**src/rtl/uart_reg_pkg.sv**
```systemverilog
// Shared register map and host FSM states for the UART register port.
// Imported by the UART and by its bus initiator.
package uart_reg_pkg;

  localparam int unsigned ADDR_DATA           = 0;
  localparam int unsigned ADDR_STATUS         = 1;
  localparam int unsigned STATUS_TX_BUSY_BIT  = 0;
  localparam int unsigned STATUS_RX_AVAIL_BIT = 1;
  localparam logic [7:0]  RX_ACK_MASK         = 8'h02;

  typedef enum logic [2:0] {
    POLL,
    POLL_WAIT,
    DECIDE,
    RD_DATA,
    RD_ACK,
    WR_DATA,
    GAP
  } host_state_t;

endpackage

```
**src/rtl/uart_reg_skid.sv**
```systemverilog
// One-deep valid/ready holding register; in_ready, out_valid and out_data are all registered.
module uart_reg_skid #(
  parameter int unsigned WIDTH = 8
) (
  input  logic             clk,
  input  logic             rst,
  input  logic [WIDTH-1:0] in_data,
  input  logic             in_valid,
  output logic             in_ready,
  output logic [WIDTH-1:0] out_data,
  output logic             out_valid,
  input  logic             out_ready
);

  logic load;
  logic unload;
  logic full_next;

  assign load      = in_valid && in_ready;
  assign unload    = out_valid && out_ready;
  assign full_next = load || (out_valid && !unload);

  // in_ready is the registered complement of the next occupancy, low while in reset
  always_ff @(posedge clk or posedge rst) begin
    if (rst) begin
      out_valid <= 1'b0;
      in_ready  <= 1'b0;
      out_data  <= '0;
    end else begin
      out_valid <= full_next;
      in_ready  <= !full_next;
      if (load) out_data <= in_data;
    end
  end

endmodule

```
**src/rtl/uart_reg_host.sv**
```systemverilog
// Bus initiator for the UART register port: polls status, pushes TX bytes in,
// pulls RX bytes out and acknowledges them.
module uart_reg_host
  import uart_reg_pkg::*;
#(
  parameter int unsigned ADDR_WIDTH = 4,
  parameter int unsigned DATA_WIDTH = 8,
  parameter int unsigned RD_LATENCY = 1,
  parameter int unsigned POLL_GAP   = 0
) (
  input  logic                  i_clock,
  input  logic                  i_reset,
  output logic [ADDR_WIDTH-1:0] o_addr,
  output logic                  o_wrEnable,
  output logic [DATA_WIDTH-1:0] o_wrData,
  input  logic [DATA_WIDTH-1:0] i_rdData,
  input  logic [DATA_WIDTH-1:0] i_txData,
  input  logic                  i_txValid,
  output logic                  o_txReady,
  output logic [DATA_WIDTH-1:0] o_rxData,
  output logic                  o_rxValid,
  input  logic                  i_rxReady
);

  localparam int unsigned LAT_W = $clog2(RD_LATENCY + 1);
  localparam int unsigned GAP_W = (POLL_GAP > 0) ? $clog2(POLL_GAP + 1) : 1;
  localparam logic [GAP_W-1:0] GAP_LOAD   = GAP_W'((POLL_GAP > 0) ? POLL_GAP - 1 : 0);
  localparam host_state_t      AFTER_XFER = (POLL_GAP == 0) ? POLL : GAP;

  host_state_t           state, state_d;
  logic [LAT_W-1:0]      lat_cnt, lat_cnt_d;
  logic [GAP_W-1:0]      gap_cnt, gap_cnt_d;
  logic                  stat_busy, stat_busy_d;
  logic                  stat_avail, stat_avail_d;
  logic                  prio_rx, prio_rx_d;
  logic [ADDR_WIDTH-1:0] addr_d;
  logic                  we_d;
  logic [DATA_WIDTH-1:0] wd_d;
  logic                  rx_cand, tx_cand;
  logic                  tx_full, tx_pop;
  logic [DATA_WIDTH-1:0] tx_data;
  logic                  rx_capture, rx_in_ready;

  uart_reg_skid #(.WIDTH(DATA_WIDTH)) u_tx_hold (
    .clk       (i_clock),
    .rst       (i_reset),
    .in_data   (i_txData),
    .in_valid  (i_txValid),
    .in_ready  (o_txReady),
    .out_data  (tx_data),
    .out_valid (tx_full),
    .out_ready (tx_pop)
  );

  uart_reg_skid #(.WIDTH(DATA_WIDTH)) u_rx_hold (
    .clk       (i_clock),
    .rst       (i_reset),
    .in_data   (i_rdData),
    .in_valid  (rx_capture),
    .in_ready  (rx_in_ready),
    .out_data  (o_rxData),
    .out_valid (o_rxValid),
    .out_ready (i_rxReady)
  );

  assign tx_pop     = (state == WR_DATA);
  assign rx_capture = (state == RD_DATA) && (lat_cnt == '0) && rx_in_ready;

  // Next state, then the bus outputs belonging to that next state so they come out registered
  always_comb begin
    state_d      = state;
    lat_cnt_d    = lat_cnt;
    gap_cnt_d    = gap_cnt;
    stat_busy_d  = stat_busy;
    stat_avail_d = stat_avail;
    prio_rx_d    = prio_rx;
    rx_cand      = stat_avail && !o_rxValid;
    tx_cand      = !stat_busy && tx_full;

    case (state)
      POLL: begin
        state_d   = POLL_WAIT;
        lat_cnt_d = LAT_W'(RD_LATENCY);
      end
      POLL_WAIT: begin
        if (lat_cnt == '0) begin
          stat_busy_d  = i_rdData[STATUS_TX_BUSY_BIT];
          stat_avail_d = i_rdData[STATUS_RX_AVAIL_BIT];
          state_d      = DECIDE;
        end else begin
          lat_cnt_d = lat_cnt - 1'b1;
        end
      end
      DECIDE: begin
        if (rx_cand && (!tx_cand || prio_rx)) begin
          state_d   = RD_DATA;
          lat_cnt_d = LAT_W'(RD_LATENCY);
          prio_rx_d = 1'b0;
        end else if (tx_cand) begin
          state_d   = WR_DATA;
          prio_rx_d = 1'b1;
        end else begin
          state_d = AFTER_XFER;
        end
      end
      RD_DATA: begin
        if (lat_cnt == '0) state_d = RD_ACK;
        else lat_cnt_d = lat_cnt - 1'b1;
      end
      RD_ACK:  state_d = AFTER_XFER;
      WR_DATA: state_d = AFTER_XFER;
      GAP: begin
        if (gap_cnt == '0) state_d = POLL;
        else gap_cnt_d = gap_cnt - 1'b1;
      end
      default: state_d = POLL;
    endcase

    if ((state_d == GAP) && (state != GAP)) gap_cnt_d = GAP_LOAD;

    addr_d = ADDR_WIDTH'(ADDR_STATUS);
    we_d   = 1'b0;
    wd_d   = '0;
    case (state_d)
      RD_DATA: addr_d = ADDR_WIDTH'(ADDR_DATA);
      RD_ACK: begin
        we_d = 1'b1;
        wd_d = DATA_WIDTH'(RX_ACK_MASK);
      end
      WR_DATA: begin
        addr_d = ADDR_WIDTH'(ADDR_DATA);
        we_d   = 1'b1;
        wd_d   = tx_data;
      end
      default: ;
    endcase
  end

  always_ff @(posedge i_clock or posedge i_reset) begin
    if (i_reset) begin
      state      <= POLL;
      lat_cnt    <= '0;
      gap_cnt    <= '0;
      stat_busy  <= 1'b0;
      stat_avail <= 1'b0;
      prio_rx    <= 1'b1;
      o_addr     <= ADDR_WIDTH'(ADDR_STATUS);
      o_wrEnable <= 1'b0;
      o_wrData   <= '0;
    end else begin
      state      <= state_d;
      lat_cnt    <= lat_cnt_d;
      gap_cnt    <= gap_cnt_d;
      stat_busy  <= stat_busy_d;
      stat_avail <= stat_avail_d;
      prio_rx    <= prio_rx_d;
      o_addr     <= addr_d;
      o_wrEnable <= we_d;
      o_wrData   <= wd_d;
    end
  end

endmodule

```
**config.mk**
```make
export PLATFORM = ihp-sg13g2
export DESIGN_NAME = uart_reg_host
export DESIGN_NICKNAME = d
export VERILOG_FILES = /design/src/rtl/uart_reg_pkg.sv /design/src/rtl/uart_reg_skid.sv /design/src/rtl/uart_reg_host.sv
export SDC_FILE = /design/constraint.sdc
export NUM_CORES = 1
export LEC_CHECK = 0
export ABC_AREA = 1
export BUFFER_PORTS_ARGS = -buffer_cell sg13g2_buf_2
export CORE_MARGIN = 20
export CORE_UTILIZATION = 52
export DETAILED_ROUTE_END_ITERATION = 6
export PLACE_DENSITY = 0.77
export REMOVE_ABC_BUFFERS = 1
export SETUP_SLACK_MARGIN = 0.4
export SLEW_MARGIN = 10
export SYNTH_ARGS = -nofsm -noshare
export SYNTH_HDL_FRONTEND = slang
export SYNTH_HIERARCHICAL = 1
export SYNTH_SLANG_ARGS = --single-unit
```
**constraint.sdc**
```tcl
create_clock -name i_clock -period 1.5 [get_ports i_clock]
set_input_delay 0.15 -clock i_clock [delete_from_list [all_inputs] [get_ports i_clock]]
set_output_delay 0.15 -clock i_clock [all_outputs]
set_load 0.01 [all_outputs]
```
==> flow_metrics.tcl, run 1 <==
set metrics [dict create \
    outcome "complete, no violations" \
    hpwl_mm 3.812 \
    die_width_um 113.7 \
    ys_top_cells_by_area "sg13g2_dfrbpq_1 (62%), sg13g2_nand2_1 (11%), sg13g2_nand3_1 (7.4%), sg13g2_nor2b_2 (3.6%), sg13g2_buf_16 (3.2%)" \
    syn-mean-instance-area_um2 18.82 \
    slew-limit-headroom_pct 91.25 \
    unrepaired_setup_endpoints_after_global_routing "false" \
    path_cells "inv_2 -> nand4_1 -> nor2b_1 -> nand2_2 -> buf_2 -> o21ai_1 -> inv_1" \
    die_h_um 113.7 \
    groute.usage.overall_pct 5.512 \
    power_frac_comb_pct 23.0 \
    port-buffer-count 39 \
    grt_pass1_wl_mm 7.380 \
    synthesized_instance_count 150 \
    synth.lib_cells_used.distinct 22 \
    cp.required_ns 1.60 \
    mostFrequentLayoutCell "sg13g2_nand2_1" \
    clock_pin_transition_on_the_worst_setup_and_hold_timing_paths_ns 0.04 \
    p_leak_uw 0.1261 \
    irDropWorstVdd_v 0.006836 \
    antenna_violations_before_repair 0 \
    layout-drive-gt1-share_pct 29.86 \
    worstSetupStartpointType "register" \
    grt.busiest_layer "Metal2" \
    max_clock_freq_mhz 1023 \
    p_int_uw 2370 \
    fanout_violations 0 \
    via_count 1123 \
    wl_metal4_um 126 \
    clk_root_buffer_cell "sg13g2_buf_4" \
    cts.sinks 36 \
    cts_htree_levels 3 \
    gp_routability_congestion 0.5433 \
    grt_pass1_vias 1195 \
    worst-slew-pin-transition_ns 0.2194 \
    power_switching_uw 715.6 \
    place_inst 194 \
    synthToLayoutAreaGrowth_pct 16.32 \
    final_core_util_pct 65.72 \
    floorplan.tapcells 0 \
    groute.layer.metal4.usage_pct 0.2273 \
    timing_max_transition_violations_final 0 \
    final_number_of_hold_violating_endpoints 0 \
    grt_remaining_overflow 0 \
    drt_wl_total_mm 4.737 \
    tns_ns 0 \
    ys_ff_latch 36 \
    post_synth_instance_area_mm2 0.002823 \
    clock_tree_from_tritoncts "done" \
    drv_cap 0 \
    tritoncts.num_buffers 9 \
    period_minus_slack_ns 0.9780 \
    drt_first_pass_iters 4 \
    count_of_antenna_violating_nets_left_after_detailed_routing 0 \
    stdcell_count 211 \
    grt_max_degree 9 \
    worst_path_max_delay_cell "sg13g2_dfrbpq_1" \
    setup_viol 0 \
    wl_metal3_mm 2.228 \
    core_mm2 0.004997 \
    drcViolationCount 0 \
    floorplan.initialDensity_pct 56.50 \
    finish.net_count 229 \
    power_density_mw_per_mm2 939.7 \
    grt.metal2_usage_pct 13.94 \
    route.detailed.wl_per_inst_um 22.45 \
    timing.setup.critical_path_class "reg -> reg" \
    synth.largest_area_cell "sg13g2_dfrbpq_1" \
    r2r_slack_ns 0.52 \
    pwr-share-seq_pct 62.8 \
    timing.critical_path.buf_inv 3 \
    wl_metal2_mm 2.382 \
    cp_top_family "simple AND/OR/NAND/NOR gates" \
    antenna_cells_inserted 0 \
    final_critical_path_setup_slack_ns 0.5220 \
    detailedPlace.worstSlack_ns 0.3705 \
    worstHoldPathType "in -> reg" \
    crit_path_max_incr_delay_ns 0.21 \
    switching_share_pct 23.19 \
    share_clk_of_total_power_pct 14.2 \
    final_cell_mix "sg13g2_nand2_1 (43), sg13g2_buf_2 (41), sg13g2_dfrbpq_1 (36)" \
    design.die.area_mm2 0.01292 \
    critPathArrivalTime_ns 1.08 \
    ios 43 \
    ys_warn_count 5 \
    later_pin_clock_latency_in_the_skew_report_ns 0.22 \
    drt_iter0_markers 56 \
    vias_per_cell 5.322 \
    synth_top_area_share_pct 62.47 \
    worstSetupEndpointType "register" \
    final_min_period_over_clock_period_pct 65.20 \
    crit_fanout 8 \
    fin_skew_ns 0.005479 \
    synth-seq-area-share_pct 62.47 \
    grt_util_metal3_pct 8.580 \
    cts.path.max_buffers 2 \
    num_rows 18 \
]
-- synthesized netlist by cell type --
cell type,count
sg13g2_a21oi_1,2
sg13g2_a22oi_1,1
sg13g2_and2_1,1
sg13g2_buf_1,3
sg13g2_buf_16,2
sg13g2_buf_4,1
sg13g2_buf_8,2
sg13g2_dfrbpq_1,36
sg13g2_inv_1,13
sg13g2_inv_4,1
sg13g2_mux2_1,1
sg13g2_nand2_1,43
sg13g2_nand2_2,2
sg13g2_nand3_1,23
sg13g2_nand4_1,1
sg13g2_nor2_1,2
sg13g2_nor2b_1,3
sg13g2_nor2b_2,8
sg13g2_nor3_1,1
sg13g2_nor3_2,1
sg13g2_o21ai_1,2
sg13g2_tielo,1
-- tightest hold or removal path, delay by kind of cell --
family | cells | cell delay (ns)
buffers and inverters | 1 | 0.06
and+or+nand+nor | 2 | 0.07
-- kinds of logic (layout without fill, tap and decap cells) --
group                  Yosys count  after routing  share of synthesized area [%]
AOI/OAI and AO/OA                5              5                          1.670
buffers and inverters           22             81                          9.062
DFF                             36             36                          62.47
muxes                            1              1                         0.6427
other                            1              3                         0.2571
and+or+nand+nor                 85             85                          25.90
-- sequential cells by signal (all words and copies together) (netlist names), 2 cells and up --
signal / flops
u_rx_hold/out_data: 8
u_tx_hold/out_data: 8
o_wrData: 8
state: 2
-- layer usage --
layer   part of all wire (%)  up-vias
Metal5                     0        -
Metal4                   2.7        0
Metal1                     -      619
Metal3                    47       20
Metal2                    50      484
-- repair_timing --
item                       4_1_cts  5_1_grt
pin swaps                        1        2
cloned                           0        0
hold buffers                     0        0
resized for setup                0        3
setup endpoints to repair       10       17
setup buffers                    1        3
-- worst paths after layout --
check | startpoint | endpoint | cells after the start
setup / recovery | o_wrEnable | u_rx_hold/in_ready | 7
hold / removal | i_txData[6] | u_tx_hold/out_data[6] | 3
max in group asynchronous | i_reset | u_rx_hold/out_data[2] | 3
min in group asynchronous | i_reset | prio_rx | 2
setup reg to reg | o_wrEnable | u_rx_hold/in_ready | 7
hold reg to reg | u_tx_hold/out_data[0] | o_wrData[0] | 1
-- per-stage QoR --
step / power [uW] / area (um2) / hold WS, ns
floorplan: 2365 / 2664 / 0.2477
global placement: 2619 / 3097 / 0.2745
detailed placement: 2656 / 3097 / 0.2786
CTS: 3104 / 3257 / 0.08589
global route: 3258 / 3284 / 0.07728
finish: 3086 / 3284 / 0.09553
-- final cells by class --
cell class,instances,area [um2]
Clock inverter,4,21.77
Tie cell,3,21.77
Inverter,14,83.46
Clock buffer,9,130.6
Fill cell,255,1713
Timing Repair Buffer,54,466.3
Multi-Input combinational cell,91,796.5
Sequential cell,36,1764
-- power by group through the flow --
stage | registers [uW] | logic [uW] | clock network (uW)
5_1_grt | 1970 | 803 | 488
4_1_cts | 1940 | 709 | 453
2_1_floorplan | 1960 | 400 | 0
3_3_place_gp | 1940 | 678 | 0
6_report | 1940 | 711 | 439
3_5_place_dp | 1960 | 698 | 0
(Power assumes the default switching activity.)
==> run 2: changes to the inputs <==
Clock period 1.5 ns to 0.9 ns, I/O delays scaled along.
==> flow_metrics.tcl, run 2 (synthesized netlist as in run 1, its figures left out) <==
set metrics [dict create \
    clock_tree_from_tritoncts "done" \
    worstSetupStartpointType "register" \
    clock_pin_transition_on_the_worst_setup_and_hold_timing_paths_ns 0.04 \
    route.detailed.wl_per_inst_um 23.75 \
    design.die.area_mm2 0.01292 \
    groute.usage.overall_pct 6.067 \
    cts.path.max_buffers 2 \
    critPathArrivalTime_ns 1.00 \
    drt_first_pass_iters 4 \
    timing.setup.critical_path_class "reg -> reg" \
    antenna_cells_inserted 0 \
    stdcell_count 248 \
    worstHoldPathType "in -> reg" \
    cp-startpoint "stat_busy" \
    power_density_mw_per_mm2 1566 \
    multiInputGateArea_um2 881.8 \
    gp_routability_congestion 0.5399 \
    core_mm2 0.004997 \
    tns_ns 0 \
    grt_max_degree 9 \
    r2r_slack_ns 0.004 \
    fillers 198 \
    whs_ns 0.03982 \
    ios 43 \
    via_count 1344 \
    setup_viol 0 \
    cp_common_cell "sg13g2_nand2_2" \
    cts.sinks 36 \
    layout_top_registers "o_wrData x8, u_rx_hold/out_data x8, u_tx_hold/out_data x8" \
    later_pin_clock_latency_in_the_skew_report_ns 0.22 \
    grt_pass1_vias 1324 \
    layout-drive-gt1-share_pct 47.18 \
    cp_top_family "simple AND/OR/NAND/NOR gates" \
    worstSetupEndpoint "prio_rx" \
    path_length_in_cells_of_the_critical_path 7 \
    antenna_violations_before_repair 0 \
    finish.net_count 266 \
    crit_path_max_incr_delay_ns 0.20 \
    cp.required_ns 1.00 \
    drt_iter0_markers 95 \
    fin_skew_ns 0.006138 \
    critical_path.reg2reg.startpoint "stat_busy" \
    die_h_um 113.7 \
    drt_wl_total_mm 5.891 \
    crit_fanout 6 \
    timing_max_transition_violations_final 0 \
    worst_path_max_delay_cell "sg13g2_dfrbpq_2" \
    unrepaired_setup_endpoints_after_global_routing "true" \
    drv_cap 0 \
    floorplan.tapcells 0 \
    die_width_um 113.7 \
    worst-slew-pin-transition_ns 0.2088 \
    outcome "complete, no violations" \
    fanout_violations 0 \
    timing.critical_path.buf_inv 2 \
    max_clock_freq_mhz 1117 \
    final_cell_mix "sg13g2_buf_2 (50), sg13g2_buf_1 (29), sg13g2_dfrbpq_1 (28)" \
    hpwl_mm 3.942 \
    port-buffer-count 39 \
    reg2reg_depth 7 \
    layout.area.seq_mm2 0.001778 \
    slew-limit-headroom_pct 91.67 \
    period_minus_slack_ns 0.8956 \
    path_cells "inv_4 -> nand3_1 -> nand2_2 -> nand3_1 -> buf_4 -> nand2_2 -> nand2_2" \
    drcViolationCount 0 \
    r2r-end "prio_rx" \
    cts_htree_levels 3 \
    irDropWorstVdd_v 0.01788 \
    tritoncts.num_buffers 9 \
    grt_remaining_overflow 0 \
    design_power_total_uw 6024 \
    clk_root_buffer_cell "sg13g2_buf_4" \
    p_leak_uw 0.1055 \
    final_number_of_hold_violating_endpoints 0 \
    place_inst 200 \
    final_min_period_over_clock_period_pct 99.51 \
    mostFrequentLayoutCell "sg13g2_buf_2" \
    grt_pass1_wl_mm 8.388 \
    synthToLayoutAreaGrowth_pct 36.25 \
    worstSetupEndpointType "register" \
    num_rows 18 \
    floorplan.initialDensity_pct 56.50 \
    count_of_antenna_violating_nets_left_after_detailed_routing 0 \
    vias_per_cell 5.419 \
]
-- run 2: metal layers --
metal   GRT usage [%]  wire [um]  vias up
Metal3          9.036       2466       47
Metal1              -          -      694
Metal2          16.14       3176      603
Metal4              0        248        0
Metal5              0          0        -
-- run 2: power by group --
part,switching (uW),internal (uW),total [uW]
clock,364,379,743
sequential,221,3020,3240
combinational,923,1110,2040
total,1510,4520,6020
-- run 2: final cells by class --
cell class / count / share of cell area (%)
Timing Repair Buffer: 91 / 24.01
Multi-Input combinational cell: 91 / 22.92
Inverter: 14 / 2.311
Clock inverter: 4 / 0.5660
Clock buffer: 9 / 3.396
Sequential cell: 36 / 46.23
Tie cell: 3 / 0.5660
-- run 2: tightest hold or removal path: stages --
cell,delay [ns]
sg13g2_buf_2,0.06
sg13g2_nand3_1,0.04
sg13g2_nand2_1,0.04
-- run 2: how the worst min path moves through the flow --
stage,startpoint,cells past startpoint,to,slack [ns]
after floorplan,i_rxReady,1,u_rx_hold/out_valid,0.19
after global placement,i_rxReady,2,u_rx_hold/out_valid,0.26
after detailed placement,i_txData[0],3,u_tx_hold/out_data[0],0.26
after CTS,i_txData[0],3,u_tx_hold/out_data[0],0.03
after global routing,i_txData[4],3,u_tx_hold/out_data[4],0.03
final,i_txData[4],3,u_tx_hold/out_data[4],0.04
-- run 2: repair_timing --
| action | in CTS | in global routing |
|---|---|---|
| setup buffers | 22 | 13 |
| pin swaps | 23 | 25 |
| hold buffers | 0 | 0 |
| setup endpoints to repair | 56 | 56 |
| endpoints found under the hold margin | 0 | 0 |
| resized for setup | 28 | 29 |
-- run 2: stage by stage --
step	worst slack (ns)	util, %	area (um2)
floorplan	-0.2255	-	2664
global placement	0.002795	63.18	3157
detailed placement	-0.03137	63.18	3157
CTS	0.02491	71.93	3594
global route	-0.07583	76.98	3847
finish	0.004390	76.98	3847
==> run 3: changes to the inputs <==
Settings changed: CORE_UTILIZATION 52 to 47, PLACE_DENSITY 0.77 to 0.74.
Clock period 0.9 ns to 0.8 ns, I/O delays scaled along.
==> flow_metrics.tcl, run 3 (synthesized netlist as in run 1, its figures left out) <==
set metrics [dict create \
    period_minus_slack_ns 0.9230 \
    stdcell_count 254 \
    synthToLayoutAreaGrowth_pct 39.14 \
    r2r-end "u_rx_hold/out_data[1]" \
    end_point_of_the_worst_hold_path "u_rx_hold/out_data[5]" \
    port-buffer-count 39 \
    max_clock_freq_mhz 1083 \
    critPathArrivalTime_ns 1.03 \
    grt_max_degree 9 \
    layout-drive-gt1-share_pct 45.67 \
    die_width_um 117.5 \
    worstSetupStartpointType "register" \
    p_leak_uw 0.1342 \
    mostFrequentLayoutCell "sg13g2_buf_2" \
    antenna_cells_inserted 0 \
    design.die.area_mm2 0.01381 \
    irDropWorstVdd_v 0.01256 \
    cp_common_cell "sg13g2_buf_1" \
    power_density_mw_per_mm2 1728 \
    gp_routability_congestion 0.5217 \
    unrepaired_setup_endpoints_after_global_routing "true" \
    hpwl_mm 4.051 \
    place_inst 214 \
    cts.path.max_buffers 2 \
    power_frac_comb_pct 33.7 \
    drcViolationCount 0 \
    setup_viol 26 \
    antenna_violations_before_repair 0 \
    tritoncts.num_buffers 9 \
    grt_pass1_vias 1327 \
    switching_share_pct 24.57 \
    p_int_uw 5120 \
    reg2reg_depth 7 \
    drv_cap 0 \
    core_mm2 0.005550 \
    cp.required_ns 0.90 \
    floorplan.tapcells 0 \
    num_rows 19 \
    critical_path.reg2reg.startpoint "o_wrEnable" \
    cts.sinks 36 \
    via_count 1296 \
    final_cell_mix "sg13g2_buf_2 (47), sg13g2_buf_1 (37), sg13g2_dfrbpq_1 (27)" \
    fin_skew_ns 0.003545 \
    crit_path_max_incr_delay_ns 0.19 \
    route.detailed.wl_per_inst_um 22.07 \
    pwr-share-seq_pct 54.1 \
    final_critical_path_setup_slack_ns -0.1230 \
    clock_tree_from_tritoncts "done" \
    grt_remaining_overflow 0 \
    final_min_period_over_clock_period_pct 115.4 \
    fillers 249 \
    clock_pin_transition_on_the_worst_setup_and_hold_timing_paths_ns 0.04 \
    worstSetupEndpointType "register" \
    cts_htree_levels 3 \
    power_switching_uw 1668 \
    finish.net_count 272 \
    outcome "finished, violations left" \
    worst-slew-pin-transition_ns 0.2078 \
    path_cells "inv_2 -> nand4_1 -> nor2b_1 -> buf_1 -> buf_1 -> nand3_1 -> nand2_1" \
    crit_fanout 3 \
    timing.setup.critical_path_class "reg -> reg" \
    drt_wl_total_mm 5.605 \
    drt_first_pass_iters 4 \
    worstHoldStart "i_rdData[5]" \
    vias_per_cell 5.102 \
    fanout_violations 0 \
    r2r_slack_ns -0.12 \
    later_pin_clock_latency_in_the_skew_report_ns 0.22 \
    slew-limit-headroom_pct 91.71 \
    worst_path_max_delay_cell "sg13g2_dfrbpq_2" \
    ios 43 \
    detailedPlace.worstSlack_ns -0.07854 \
    worstHoldPathType "in -> reg" \
    drt_iter0_markers 70 \
    hold_path_depth 3 \
    groute.usage.overall_pct 5.610 \
    clk_root_buffer_cell "sg13g2_buf_4" \
    timing_max_transition_violations_final 0 \
    floorplan.initialDensity_pct 50.87 \
    die_h_um 117.5 \
    share_clk_of_total_power_pct 12.2 \
    final_number_of_hold_violating_endpoints 0 \
    failed_checks "negative setup slack" \
    layout_top_registers "o_wrData x8, u_rx_hold/out_data x8, u_tx_hold/out_data x8" \
    grt_pass1_wl_mm 8.359 \
    count_of_antenna_violating_nets_left_after_detailed_routing 0 \
]
run 3: how the worst max path moves through the flow:
| stage | slack (ns) | to | startpoint | cells past startpoint |
|---|---|---|---|---|
| after floorplan | -0.33 | u_rx_hold/in_ready | o_wrEnable | 6 |
| after global placement | -0.04 | prio_rx | state[0] | 6 |
| after detailed placement | -0.08 | prio_rx | o_wrEnable | 6 |
| after CTS | -0.07 | u_rx_hold/out_data[3] | o_wrEnable | 6 |
| after global routing | -0.20 | u_rx_hold/out_data[1] | o_wrEnable | 7 |
| final | -0.12 | u_rx_hold/out_data[1] | o_wrEnable | 7 |
run 3: cell type report:
type	count	area (um2)	share of cell area [%]
Tie cell	3	21.77	0.5543
Multi-Input combinational cell	91	887.2	22.59
Timing Repair Buffer	97	996.1	25.36
Sequential cell	36	1780	45.31
Clock buffer	9	130.6	3.326
Clock inverter	4	21.77	0.5543
Inverter	14	90.72	2.309
run 3: worst max-delay path: cells and delay by family (launching register included):
family / cells / cell delay [ns]
simple gates: 4 / 0.41
flops: 1 / 0.19
buf+inv: 3 / 0.21
run 3: what timing repair did:
action                     in CTS  in global routing
setup endpoints to repair      56                 56
pin swaps                      19                 12
resized for setup              41                 18
setup buffers                  19                  8
hold buffers                    0                  0
run 3: metrics by stage:
stage | hold WS [ns] | setup TNS, ns | cell area (um2) | power, uW | util [%]
after floorplan | 0.1777 | -4.955 | 2664 | 4434 | -
after global placement | 0.2456 | -0.4819 | 3273 | 5094 | 58.97
after detailed placement | 0.2481 | -1.084 | 3273 | 5193 | 58.97
after CTS | 0.01785 | -0.6364 | 3767 | 6535 | 67.87
after global routing | 0.01356 | -2.639 | 3928 | 7135 | 70.77
final | 0.02862 | -1.320 | 3928 | 6788 | 70.77
run 3: power by group through the flow:
stage	Clock [uW]	Sequential, uW	Combinational [uW]
after floorplan	0	3680	751
after global placement	0	3600	1500
after detailed placement	0	3640	1560
after CTS	844	3640	2050
after global routing	924	3710	2500
final	827	3670	2290
run 3: layer usage:
metal / global-route usage (%) / vias to the layer above / routed length (um)
Metal5: 0 / - / 0
Metal4: 0.3082 / 0 / 213
Metal3: 8.479 / 26 / 2119
Metal2: 14.45 / 558 / 3272
Metal1: - / 712 / -
